$ cat config.mk
export PLATFORM = ihp-sg13g2
export DESIGN_NAME = ahbext_sram_ctrl
export DESIGN_NICKNAME = d
export VERILOG_FILES = /design/src/rtl/ahbext_pkg.sv /design/src/rtl/ahbext_waitcnt.sv /design/src/rtl/ahbext_sram_ctrl.sv
export SDC_FILE = /design/constraint.sdc
export NUM_CORES = 1
export LEC_CHECK = 0
export BUFFER_PORTS_ARGS = -buffer_cell sg13g2_buf_2
export CORE_MARGIN = 30
export CORE_UTILIZATION = 30
export CTS_BUF_LIST = sg13g2_buf_8
export CTS_CLUSTER_DIAMETER = 200
export DETAILED_ROUTE_END_ITERATION = 10
export PLACE_DENSITY = 0.77
export RECOVER_POWER = 50
export SLEW_MARGIN = 20
export SYNTH_ARGS = -nofsm -noshare
export SYNTH_HDL_FRONTEND = slang
export SYNTH_HIERARCHICAL = 1
export SYNTH_SLANG_ARGS = --single-unit
$ cat constraint.sdc
create_clock -name HCLK -period 1.4 [get_ports HCLK]
set_input_delay 0.28 -clock HCLK [delete_from_list [all_inputs] [get_ports HCLK]]
set_output_delay 0.28 -clock HCLK [all_outputs]
set_load 0.01 [all_outputs]
$ cat src/rtl/ahbext_pkg.sv
// Shared types and AHB encodings for the external-memory SRAM controller.
package ahbext_pkg;

  typedef enum logic [2:0] {
    IDLE,
    RD,
    WR,
    ERR1,
    ERR2
  } statetype_t;

  localparam logic [1:0] HTRANS_IDLE   = 2'b00;
  localparam logic [1:0] HTRANS_BUSY   = 2'b01;
  localparam logic [1:0] HTRANS_NONSEQ = 2'b10;
  localparam logic [1:0] HTRANS_SEQ    = 2'b11;

  localparam logic HRESP_OKAY  = 1'b0;
  localparam logic HRESP_ERROR = 1'b1;

endpackage

$ cat src/rtl/ahbext_waitcnt.sv
// Read wait-state counter: cleared on load, counts while enabled, holds at RD_LAT.
module ahbext_waitcnt
  import ahbext_pkg::*;
#(
  parameter int unsigned RD_LAT = 1
) (
  input  logic       clk_i,
  input  logic       rst_ni,
  input  logic       load_i,
  input  logic       en_i,
  output logic [2:0] cnt_o,
  output logic       done_o
);

  localparam logic [2:0] LAT = 3'(RD_LAT);

  logic [2:0] cnt_q, cnt_d;

  // Next count: load wins, otherwise step until the latency is reached.
  always_comb begin
    cnt_d = cnt_q;
    if (load_i) begin
      cnt_d = '0;
    end else if (en_i && (cnt_q != LAT)) begin
      cnt_d = cnt_q + 3'd1;
    end
  end

  // Count register.
  always_ff @(posedge clk_i or negedge rst_ni) begin
    if (!rst_ni) begin
      cnt_q <= '0;
    end else begin
      cnt_q <= cnt_d;
    end
  end

  assign cnt_o  = cnt_q;
  assign done_o = (cnt_q == LAT);

endmodule

$ cat src/rtl/ahbext_sram_ctrl.sv
// AHB-Lite subordinate bridging single transfers to a fixed-latency synchronous SRAM.
module ahbext_sram_ctrl
  import ahbext_pkg::*;
#(
  parameter int unsigned PA_BITS       = 34,
  parameter int unsigned AHBW          = 64,
  parameter int unsigned MEM_ADDR_BITS = 20,
  parameter int unsigned RD_LAT        = 1
) (
  input  logic                     HCLK,
  input  logic                     HRESETn,
  input  logic                     HSELEXT,
  input  logic [PA_BITS-1:0]       HADDR,
  input  logic [AHBW-1:0]          HWDATA,
  input  logic [AHBW/8-1:0]        HWSTRB,
  input  logic                     HWRITE,
  input  logic [2:0]               HSIZE,
  input  logic [2:0]               HBURST,
  input  logic [1:0]               HTRANS,
  input  logic                     HREADY,
  output logic [AHBW-1:0]          HRDATAEXT,
  output logic                     HREADYEXT,
  output logic                     HRESPEXT,
  output logic                     MemEn,
  output logic                     MemWe,
  output logic [MEM_ADDR_BITS-1:0] MemAddr,
  output logic [AHBW-1:0]          MemWData,
  output logic [AHBW/8-1:0]        MemBe,
  input  logic [AHBW-1:0]          MemRData
);

  localparam int unsigned OFF = $clog2(AHBW / 8);

  statetype_t               state_q, state_d;
  logic [MEM_ADDR_BITS-1:0] addr_q, addr_d;
  logic                     write_q, write_d;
  logic [2:0]               size_q, size_d;
  logic                     accept;
  logic                     complete;
  logic                     cnt_load;
  logic                     cnt_en;
  logic                     cnt_done;
  logic [2:0]               cnt;
  logic                     unused_bits;

  // Burst type and address bits outside the word index are intentionally ignored.
  assign unused_bits = ^{HBURST, HADDR[PA_BITS-1:MEM_ADDR_BITS+OFF], HADDR[OFF-1:0],
                         write_q, size_q};

  assign accept = HSELEXT && HREADY &&
                  ((HTRANS == HTRANS_NONSEQ) || (HTRANS == HTRANS_SEQ));
  assign cnt_en = (state_q == RD);

  ahbext_waitcnt #(
    .RD_LAT (RD_LAT)
  ) u_waitcnt (
    .clk_i  (HCLK),
    .rst_ni (HRESETn),
    .load_i (cnt_load),
    .en_i   (cnt_en),
    .cnt_o  (cnt),
    .done_o (cnt_done)
  );

  // Data-phase outputs per state; any completing cycle re-samples the bus so
  // back-to-back transfers start without an idle bubble.
  always_comb begin
    state_d   = state_q;
    addr_d    = addr_q;
    write_d   = write_q;
    size_d    = size_q;
    cnt_load  = 1'b0;
    complete  = 1'b0;
    HREADYEXT = 1'b1;
    HRESPEXT  = HRESP_OKAY;
    HRDATAEXT = '0;
    MemEn     = 1'b0;
    MemWe     = 1'b0;
    MemAddr   = '0;
    MemWData  = '0;
    MemBe     = '0;
    unique case (state_q)
      IDLE: complete = 1'b1;
      WR: begin
        MemEn    = 1'b1;
        MemWe    = 1'b1;
        MemAddr  = addr_q;
        MemWData = HWDATA;
        MemBe    = HWSTRB;
        complete = 1'b1;
      end
      RD: begin
        MemEn   = (cnt == 3'd0);
        MemAddr = addr_q;
        if (cnt_done) begin
          HRDATAEXT = MemRData;
          complete  = 1'b1;
        end else begin
          HREADYEXT = 1'b0;
        end
      end
      ERR1: begin
        HREADYEXT = 1'b0;
        HRESPEXT  = HRESP_ERROR;
        state_d   = ERR2;
      end
      ERR2: begin
        HRESPEXT = HRESP_ERROR;
        complete = 1'b1;
      end
      default: state_d = IDLE;
    endcase
    if (complete) begin
      state_d = IDLE;
      if (accept) begin
        addr_d  = HADDR[MEM_ADDR_BITS+OFF-1:OFF];
        write_d = HWRITE;
        size_d  = HSIZE;
        if (HSIZE > 3'(OFF)) begin
          state_d = ERR1;
        end else if (HWRITE) begin
          state_d = WR;
        end else begin
          state_d  = RD;
          cnt_load = 1'b1;
        end
      end
    end
  end

  // State and latched address-phase registers.
  always_ff @(posedge HCLK or negedge HRESETn) begin
    if (!HRESETn) begin
      state_q <= IDLE;
      addr_q  <= '0;
      write_q <= 1'b0;
      size_q  <= '0;
    end else begin
      state_q <= state_d;
      addr_q  <= addr_d;
      write_q <= write_d;
      size_q  <= size_d;
    end
  end

endmodule

# After elaboration in Yosys (flattened, before gate mapping)
# Index checks and enable logic that the tools add are counted.
# word_totals
out_inout_bits,160
reg_bits,26
input_bits,183
elab_cells,48
# classes
magnitude_cmp,1
addsub,1
muxes,22
n_eq_ne,9
reduce_logical,12
# op_table
cell,n
two-way mux 64 bit,3
two-way mux 20 bit,1
two-way mux 3 bit,3
two-way mux 8 bit,1
two-way mux 1 bit,7
equality test 3 x 1 -> 1 bit (second input constant),2
equality test 3 x 2 -> 1 bit (second input constant),2
logical NOT 3 bit,2
two-way mux 2 bit,3
case mux 1 bit (2 select lines),3
case mux 3 bit (2 select lines),1
equality test 2 bit (second input constant),2
OR reduction 2 bit,2
OR reduction 4 bit,1
adder 3 x 1 -> 3 bit (second input constant),1
equality test 3 bit (second input constant),1
> comparator 3 x 2 -> 1 bit (second input constant),1
logical AND 1 bit,3
inequality test 3 x 1 -> 1 bit (second input constant),1
OR reduction 3 bit,1
inequality test 2 x 1 -> 1 bit (second input constant),1
AND reduction 2 bit,1
nonzero test 2 bit,1
logical OR 1 bit,1

# Depth between registers and ports, before layout
# Gate-level depths: netlist of the first run.
# logic_depth
ltp_word,6
ltp_mapped,7
depth_no_buf,6

# By module
# The synthesis of the first run kept the hierarchy.
# modules_own_cells
module,cells_per_inst,instances,area_per_inst_um2,seq_area_each_um2
ahbext_sram_ctrl,246,1,3349.3,1126.7
ahbext_waitcnt,16,1,257.6,147.0

# Least setup slack after synthesis of the first run
# Ideal clock, no wire load.
# synth_path
kind,flip-flop to flip-flop
start,"register u_waitcnt.cnt_q[1], in the netlist u_waitcnt/cnt_o[1]"
end,"register u_waitcnt.cnt_q[0], in the netlist u_waitcnt/cnt_o[0]"
setup_ns,0.120
arrival_ns,1.105
t_required_ns,1.280
n_path_buf,1
period_less_slack_ns,1.226
path_slack_ns,0.174
stages_incl_launch_ff,8
path_cell_list,dfrbpq_1 -> nor2_1 -> and2_1 -> nand2b_1 -> a221oi_1 -> buf_8 -> and3_1 -> nor3_1
# synth_via
elab_chain_len,5
word_cells_on_any_way,8
cone_classes,eq/ne: 2; mux: 4; reduce/logical: 2
# synth_rtl
element,line_no,text
from (decl),ahbext_waitcnt.sv:17,"logic [2:0] cnt_q, cnt_d;"
from (signal assigned),ahbext_waitcnt.sv:34,cnt_q <= cnt_d;
equality test 3 x 1 -> 1 bit (*),ahbext_waitcnt.sv:39,assign done_o = (cnt_q == LAT);
net cnt_done,ahbext_sram_ctrl.sv:42,logic cnt_done;
two-way mux 1 bit (*),ahbext_sram_ctrl.sv:95,if (cnt_done) begin
case mux 1 bit (2 select lines) (*),ahbext_sram_ctrl.sv:82,unique case (state_q)
two-way mux 1 bit (*),ahbext_sram_ctrl.sv:113,if (complete) begin
net cnt_load,ahbext_sram_ctrl.sv:40,logic cnt_load;
two-way mux 3 bit or nonzero test 2 bit (tied branches),n/a,
# Mark *: on every way through the listed nets, which the timed path passes. The rest lies on a longest branch.
# A chain may end at the register's enable or synchronous reset.

# Final worst setup path of the first run
# layout_path
start,"register u_waitcnt.cnt_q[2], in the netlist u_waitcnt/cnt_o[2]"
end,output port HRDATAEXT[26]
# layout_via
elab_chain_len,3
# layout_rtl
element,line_no,text
equality test 3 x 1 -> 1 bit,ahbext_waitcnt.sv:39,
net cnt_done,ahbext_sram_ctrl.sv:42,
two-way mux 64 bit,ahbext_sram_ctrl.sv:95,
two-way mux 64 bit,ahbext_sram_ctrl.sv:82,
to (decl),ahbext_sram_ctrl.sv:21,"output logic [AHBW-1:0] HRDATAEXT,"
# The timed path passes the listed nets, and every way through them passes these cells.

==> impl_metrics.toml, run 1 <==
[placement]
hpwl_um = 19400
place.gp.congestion = 0.672
port_buffers = 322
placed_cells = 605

[layout]
fill_cells = 640
final_cells = 624
layout_common_cells = "buf_2 (333), and2_1 (156), buf_1 (30)"
layout_commonest_cell = "buf_2"
fin_util = 0.614
area_growth_pct = 96.4
n_antenna_cell = 0
nNetsFinal = 807
drive_gt1_frac = 0.580
multiInputGateArea_um2 = 2150
regArea_um2 = 1280

[timing]
relSlewSlack = 0.915
tightest_slew_ps = 213
clock.fmax_mhz = 721
finalMaxSlewViolations = 0
hold_violations = 0
period_needed_ps = 1390
setup_viol_count_final = 0
finalClockSkew_ps = 3.64
finalSetupTns_ps = 0
rsz0062_at_grt = "true"
drv_fanout = 0
layout_worst_path_cycle_share = 0.991

[cts]
htreeDepth = 2
clk_latency_ps = 140
cts_tree = "done"
clockRootBuffer = "buf_8"
cts_hold_buffers = 0
cts-buffers-inserted = 5
clock-sinks = 26
cts_max_path_buffers = 2
clkTransAtPathRegs_ps = 30

[global_route]
grt_pass1_vias = 2945
grt_max_degree = 9
antenna_found_initial = 0
grt_pass1_wl_um = 27500
grt_usage = 0.0942
grt_overflow = 0

[critical_path]
critPathArrivalTime_ps = 1110
required_ps = 1120
slowest_stage = "dfrbpq_2"
startpoint_type = "register"
crit_fanout = 6
path_class = "register to output port"
timing.critical_path.mode_cell = "buf_2"
r2r-end = "addr_q[0]"
r2r_setup_slack_ps = 170
slowest_delay_ps = 180
reg2reg_depth = 7
path_cells = "nor2_2 > and2_2 > inv_2 > nor3_2 > buf_2 > buf_1 > and2_1 > buf_2"
end_kind = "output port"
worstReg2RegStart = "u_waitcnt/cnt_o[2]"

[routing]
viasPerCell = 4.73
final_antenna_net_count = 0
vias = 2952
first_pass_iters = 4
wl_per_cell_um = 34.0
first_iter_violations = 142
route.detailed.drc = 0
routed_wl_um = 21200

[floorplan]
ios = 343
core-area_um2 = 11500
nWellTaps = 0
dieArea_um2 = 28800
die_h_um = 170
initial_core_util = 0.313
row_count = 28
die-width_um = 170

[yosys]
synthDistinctLibCells = 24
yosysWarningCount = 4
synth_seq_area_share = 0.353
syn_area_um2 = 3610
synth_fp_nets = 445
yosys_register_bits = 26
syn_inst = 262
syn_area_per_cell_um2 = 13.8

[job]
cap_violations = 0

[pwr]
total_power_mw = 3.79
p_leak_nw = 342
powerDensity_nw_per_um2 = 535
ir_worst_vdd_uv = 6130

[worst_hold_path]
min_to = "addr_q[8]"
min_path_cells = 1
worst_hold_path_type = "register to register"
hold_path_startpoint = "addr_q[8]"

[status]
status = "completed"
==> worst max path at each step <==
stage / depth (start not counted) / to / slack, ps / startpoint
after floorplan: 7 / u_waitcnt/cnt_o[0] / 170 / u_waitcnt/cnt_o[1]
after global placement: 8 / HRDATAEXT[32] / 30 / u_waitcnt/cnt_o[1]
after detailed placement: 9 / HRDATAEXT[39] / -90 / u_waitcnt/cnt_o[1]
after CTS: 9 / HRDATAEXT[39] / -0.5 / u_waitcnt/cnt_o[1]
after global routing: 8 / HRDATAEXT[13] / -90 / u_waitcnt/cnt_o[2]
final: 8 / HRDATAEXT[26] / 10 / u_waitcnt/cnt_o[2]
==> routing by layer <==
metal | part of all wire | global-route usage | wire (µm)
Metal2 | 0.54 | 0.229 | 11400
Metal3 | 0.46 | 0.155 | 9710
Metal4 | 0.0028 | 0 | 59
Metal5 | 0 | 0 | 0
==> worst max-delay path: cells and delay by family, from the launching register on <==
family | cells | cell delay (ps)
flip-flops | 1 | 180
buffers and inverters | 4 | 380
AND/OR/NAND/NOR | 4 | 390
==> logic make-up (layout without fill, tap and decap cells) <==
family,count (synthesis),after routing,share of synthesized area
compound gates,9,9,0.0302
xor+xnor,2,2,0.00805
buf+inv,25,387,0.0578
flops,26,26,0.353
mux,20,20,0.101
simple gates,180,180,0.450
==> Yosys cell counts <==
cell type / instances / area (µm²)
nand2_1: 2 / 14.5
mux2_2: 1 / 20.0
or2_1: 1 / 9.07
nor2_1: 8 / 58.1
or2_2: 1 / 10.9
and3_1: 1 / 12.7
mux2_1: 19 / 345
nand4_1: 1 / 10.9
nand2b_1: 2 / 18.1
nor2b_1: 1 / 9.07
buf_8: 2 / 47.2
buf_2: 2 / 18.1
xnor2_1: 1 / 14.5
a22oi_1: 1 / 10.8
nand3_1: 2 / 18.1
buf_1: 16 / 116
dfrbpq_1: 26 / 1270
inv_1: 5 / 27.2
xor2_1: 1 / 14.5
a221oi_1: 2 / 29.0
a21o_1: 4 / 50.8
a21oi_1: 2 / 18.1
and2_1: 157 / 1420
nor3_1: 4 / 36.3
==> what timing repair did <==
| action | in CTS | in global routing |
|---|---|---|
| endpoints found under the setup margin | 106 | 104 |
| pin swaps | 2 | 24 |
| gates cloned | 0 | 0 |
| gates resized for setup | 23 | 13 |
| setup buffers | 3 | 10 |
==> metrics by stage <==
stage	cell area, µm²	worst slack, ps	hold slack (ps)
floorplan	3610	174	298
global placement	6700	28.6	307
detailed placement	6710	-94.7	308
CTS	6950	-0.467	317
global route	7080	-88.2	315
finish	7080	12.3	316
==> sequential cells by signal (all words and copies together), names as in the netlist <==
signal           flops
state_q              3
u_waitcnt/cnt_o      3
addr_q              20
==> where the power goes <==
group / switching (mW) / internal, mW / total (mW)
Combinational: 0.804 / 0.976 / 1.78
Sequential: 0.102 / 1.46 / 1.56
Clock: 0.181 / 0.268 / 0.449
Total: 1.09 / 2.70 / 3.79
==> cell type report <==
| type | count | area share |
|---|---|---|
| inverters | 5 | 0.00410 |
| clock buffers | 5 | 0.0166 |
| repair buffers | 375 | 0.494 |
| multi-input cells | 211 | 0.303 |
| flip-flops and latches | 26 | 0.181 |
| clock inverters | 2 | 0.00154 |
No activity file was read; power rests on OpenSTA's default activity.
==> run 2, diff against run 1 <==
==> constraint.sdc (replaced) <==
create_clock -name HCLK -period 1.4 [get_ports HCLK]
set_input_delay 0.14 -clock HCLK [delete_from_list [all_inputs] [get_ports HCLK]]
set_output_delay 0.14 -clock HCLK [all_outputs]
set_load 0.01 [all_outputs]
==> impl_metrics.toml, run 2 (same netlist as run 1, synthesis figures left out) <==
[timing]
finalClockSkew_ps = 1.93
relSlewSlack = 0.909
period_needed_ps = 1310
finalSetupTns_ps = 0
layout_worst_path_cycle_share = 0.939
hold_violations = 0
drv_fanout = 0
finalMaxSlewViolations = 0
clock.fmax_mhz = 761
tightest_slew_ps = 228
setup_viol_count_final = 0
hold_ws_ps = 185
timing.final.ws_setup_ps = 85.4
rsz0062_at_grt = "true"

[pwr]
p_int_mw = 2.62
p_sw_mw = 1.03
seqPwrFrac = 0.434
p_leak_nw = 345
powerDensity_nw_per_um2 = 530
p_sw_frac = 0.283
combPwrFrac = 0.445
ir_worst_vdd_uv = 7840
clkPwrFrac = 0.121

[layout]
drive_gt1_frac = 0.574
regArea_um2 = 1280
layout_common_cells = "buf_2 (331), and2_1 (156), buf_1 (27)"
nNetsFinal = 795
final_cell_area_um2 = 6890
regMostFlops = "addr_q"
area_growth_pct = 90.9
layout_commonest_cell = "buf_2"
largest_register_ffs = 20
multiInputGateArea_um2 = 2140
fill_cells = 661
n_antenna_cell = 0

[floorplan]
nWellTaps = 0
initial_core_util = 0.313
ios = 343
core-area_um2 = 11500
die-width_um = 170
dieArea_um2 = 28800
row_count = 28
die_h_um = 170

[routing]
final_antenna_net_count = 0
viasPerCell = 4.67
route.detailed.drc = 0
wl_per_cell_um = 33.9
vias = 2860
first_iter_violations = 100
routed_wl_um = 20800
first_pass_iters = 4

[global_route]
grt_max_degree = 9
grt_usage = 0.0937
grt_pass1_wl_um = 27400
use_metal2 = 0.225
antenna_found_initial = 0
grt_pass1_vias = 2965
metal3_usage = 0.156
grt_overflow = 0
grt.busiest_layer = "Metal2"
grt_util_metal4 = 0

[placement]
hpwl_um = 19300
port_buffers = 322
place.gp.congestion = 0.673
postPlaceCellArea_um2 = 6650
pre_cts_ws_ps = 27.4

[cts]
cts-buffers-inserted = 5
clk_latency_ps = 140
cts_tree = "done"
clkTransAtPathRegs_ps = 30
htreeDepth = 2
clockRootBuffer = "buf_8"
cts_hold_buffers = 0
cts_max_path_buffers = 2
clock-sinks = 26

[job]
cap_violations = 0

[critical_path]
path_class = "register to output port"
end_kind = "output port"
crit_fanout = 6
required_ps = 1260
critPathArrivalTime_ps = 1170
startpoint_type = "register"

[status]
status = "completed"

[worst_hold_path]
worst_hold_path_type = "input pin to register"
run 2: through the flow:
| stage | power (mW) | std cells | util |
|---|---|---|---|
| 2_1_floorplan | 2.36 | 262 | - |
| 3_3_place_gp | 3.13 | 601 | 0.577 |
| 3_5_place_dp | 3.17 | 601 | 0.577 |
| 4_1_cts | 3.63 | 610 | 0.591 |
| 5_1_grt | 3.85 | 612 | 0.597 |
| 6_report | 3.65 | 612 | 0.597 |
run 2: power by group through the flow:
stage	Sequential [mW]	Combinational [mW]	Clock (mW)
finish	1.58	1.62	0.442
global route	1.61	1.77	0.468
CTS	1.58	1.61	0.452
detailed placement	1.58	1.58	0
global placement	1.57	1.56	0
floorplan	1.55	0.807	0
run 2: worst max-delay path, cell delays in order, from the launching register on:
cell and delay, ps:
dfrbpq_2 180, nor2_2 70, and2_2 120, inv_1 40, nor3_2 120, buf_1 100
buf_1 90, buf_1 120, and2_1 110, buf_2 90
run 2: final timing paths:
kind / from / to / slack [ps] / cells after the start
setup / recovery: u_waitcnt/cnt_o[2] / HRDATAEXT[52] / 90 / 9
hold / removal: HADDR[8] / addr_q[5] / 190 / 2
setup reg to reg: u_waitcnt/cnt_o[2] / addr_q[0] / 150 / 8
hold reg to reg: addr_q[16] / addr_q[16] / 310 / 1
max in group asynchronous: HRESETn / u_waitcnt/cnt_o[0] / 830 / 2
min in group asynchronous: HRESETn / addr_q[0] / 280 / 1
run 2: layout make-up:
| cell class | instances | area share |
|---|---|---|
| Timing Repair Buffer | 363 | 0.480 |
| Multi-Input combinational cell | 211 | 0.311 |
| Sequential cell | 26 | 0.186 |
| Clock buffer | 5 | 0.0171 |
| Inverter | 5 | 0.00395 |
| Clock inverter | 2 | 0.00158 |
run 2: per-layer routing:
layer	share of wire	wire, µm
Metal2	0.53	11100
Metal3	0.46	9640
Metal4	0.0026	53
Metal5	0	0
run 2: repair_timing:
| action | 4_1_cts | 5_1_grt |
|---|---|---|
| pin swaps | 1 | 3 |
| setup buffers | 2 | 3 |
| resized for setup | 4 | 16 |
| hold endpoints to repair | 0 | 0 |
| setup endpoints to repair | 74 | 75 |
==> run 3, diff against run 2 <==
--- a/config.mk
+++ b/config.mk
@@ -5,7 +5,7 @@
 export SDC_FILE = /design/constraint.sdc
 export NUM_CORES = 1
 export LEC_CHECK = 0
-export BUFFER_PORTS_ARGS = -buffer_cell sg13g2_buf_2
+export BUFFER_PORTS_ARGS = -buffer_cell sg13g2_buf_4
 export CORE_MARGIN = 30
 export CORE_UTILIZATION = 30
 export CTS_BUF_LIST = sg13g2_buf_8
==> impl_metrics.toml, run 3 (same netlist as run 1, synthesis figures left out) <==
[job]
cap_violations = 0

[cts]
cts_tree = "done"
clock-sinks = 26
clockRootBuffer = "buf_8"
cts_max_path_buffers = 2
cts_hold_buffers = 0
clkTransAtPathRegs_ps = 30
clk_latency_ps = 140
cts-buffers-inserted = 5
htreeDepth = 2

[routing]
vias = 2941
first_pass_iters = 6
final_antenna_net_count = 0
viasPerCell = 4.80
first_iter_violations = 127
wl_per_cell_um = 37.4
route.detailed.drc = 0
routed_wl_um = 22900

[critical_path]
critPathArrivalTime_ps = 1200
slowest_delay_ps = 210
slowest_stage = "dfrbpq_2"
worstReg2RegStart = "u_waitcnt/cnt_o[0]"
crit_family = "buffers and inverters"
reg2reg_depth = 6
path_class = "register to output port"
path_buf_inv = 4
r2r_setup_slack_ps = 160
r2r-end = "addr_q[10]"
end_kind = "output port"
path_cells = "or2_2 > nor2_1 > buf_2 > buf_1 > buf_1 > and2_1 > buf_4"
required_ps = 1260
crit_fanout = 7
timing.critical_path.mode_cell = "buf_1"
startpoint_type = "register"

[timing]
finalSetupTns_ps = 0
layout_worst_path_cycle_share = 0.955
clock.fmax_mhz = 748
hold_violations = 0
finalMaxSlewViolations = 0
setup_viol_count_final = 0
finalClockSkew_ps = 2.57
hold_ws_ps = 186
relSlewSlack = 0.908
drv_fanout = 0
tightest_slew_ps = 230
period_needed_ps = 1340

[layout]
largest_register_ffs = 20
nNetsFinal = 796
layout_commonest_cell = "buf_4"
layout_common_cells = "buf_4 (324), and2_1 (156), dfrbpq_1 (23)"
regMostFlops = "addr_q"
area_growth_pct = 142
n_antenna_cell = 0
final_cells = 613
drive_gt1_frac = 0.589
fin_util = 0.758

[global_route]
grt_pass1_vias = 3124
grt_overflow = 0
grt_max_degree = 9
grt_pass1_wl_um = 30200
antenna_found_initial = 0
grt_usage = 0.104

[pwr]
powerDensity_nw_per_um2 = 470
p_leak_nw = 281
ir_worst_vdd_uv = 8340

[placement]
place.gp.congestion = 0.682
port_buffers = 322
placed_cells = 604
hpwl_um = 21400

[worst_hold_path]
worst_hold_path_type = "input pin to register"
hold_path_startpoint = "HADDR[9]"
min_to = "addr_q[6]"
min_path_cells = 2

[floorplan]
die_h_um = 170
row_count = 28
initial_core_util = 0.313
nWellTaps = 0
dieArea_um2 = 28800
ios = 343
die-width_um = 170
core-area_um2 = 11500

[status]
status = "completed"
[run 3: changes by cell type in the layout (fill, tap and decap cells not counted)]
| cell | previous run | this run |
|---|---|---|
| buf_4 | 1 | 324 |
| nor2_2 | 3 | 2 |
| nor2_1 | 5 | 6 |
| buf_1 | 27 | 17 |
| buf_2 | 331 | 14 |
| buf_8 | 9 | 14 |
[run 3: per-stage QoR]
stage | total power [mW] | instance area, µm² | worst slack, ps
after floorplan | 2.36 | 3610 | 174
after global placement | 3.55 | 8480 | 96.6
after detailed placement | 3.59 | 8480 | -98.7
after CTS | 4.06 | 8650 | 4.54
after global routing | 4.32 | 8740 | -6.03
final | 4.11 | 8740 | 63.3
[run 3: how the worst max path moves through the flow]
stage                             startpoint  slack (ps)                  to  cells after the start
after floorplan           u_waitcnt/cnt_o[1]         170  u_waitcnt/cnt_o[0]                      7
final                             state_q[0]          60        MemWData[14]                      7
after global placement    u_waitcnt/cnt_o[1]         100       HRDATAEXT[30]                      8
after detailed placement  u_waitcnt/cnt_o[1]        -100       HRDATAEXT[62]                      9
after global routing      u_waitcnt/cnt_o[1]          -6        HRDATAEXT[3]                      9
after CTS                 u_waitcnt/cnt_o[1]           5       HRDATAEXT[10]                      9
[run 3: final cells by class]
type,count,area (µm²)
Timing Repair Buffer,364,5170
Fill cell,551,2790
Multi-Input combinational cell,211,2140
Clock inverter,2,10.9
Sequential cell,26,1280
Clock buffer,5,118
Inverter,5,27.2
[run 3: worst register-to-register path: stages, from the launching register on]
cell and delay, ps:
dfrbpq_1 240, and2_2 160, nand2b_1 80, a221oi_1 130, buf_2 180, buf_4 160
mux2_1 170
[run 3: repair_timing]
| action | 4_1_cts | 5_1_grt |
|---|---|---|
| pin swaps | 1 | 2 |
| endpoints found under the hold margin | 0 | 0 |
| gates resized for setup | 11 | 22 |
| setup buffers | 1 | 1 |
| setup endpoints to repair | 93 | 114 |
| cloned | 0 | 0 |
[run 3: per-layer routing]
layer	GRT usage	wire length [µm]	share of wire	up-vias
Metal3	0.173	10700	0.47	35
Metal2	0.247	11800	0.51	1368
Metal4	0.00156	441	0.019	0
Metal1	-	-	-	1538
Metal5	0	0	0	-
[run 3: power breakdown]
part	total (mW)	internal (mW)	switching (mW)
registers	1.58	1.46	0.125
logic	2.08	1.28	0.796
clock network	0.448	0.268	0.180
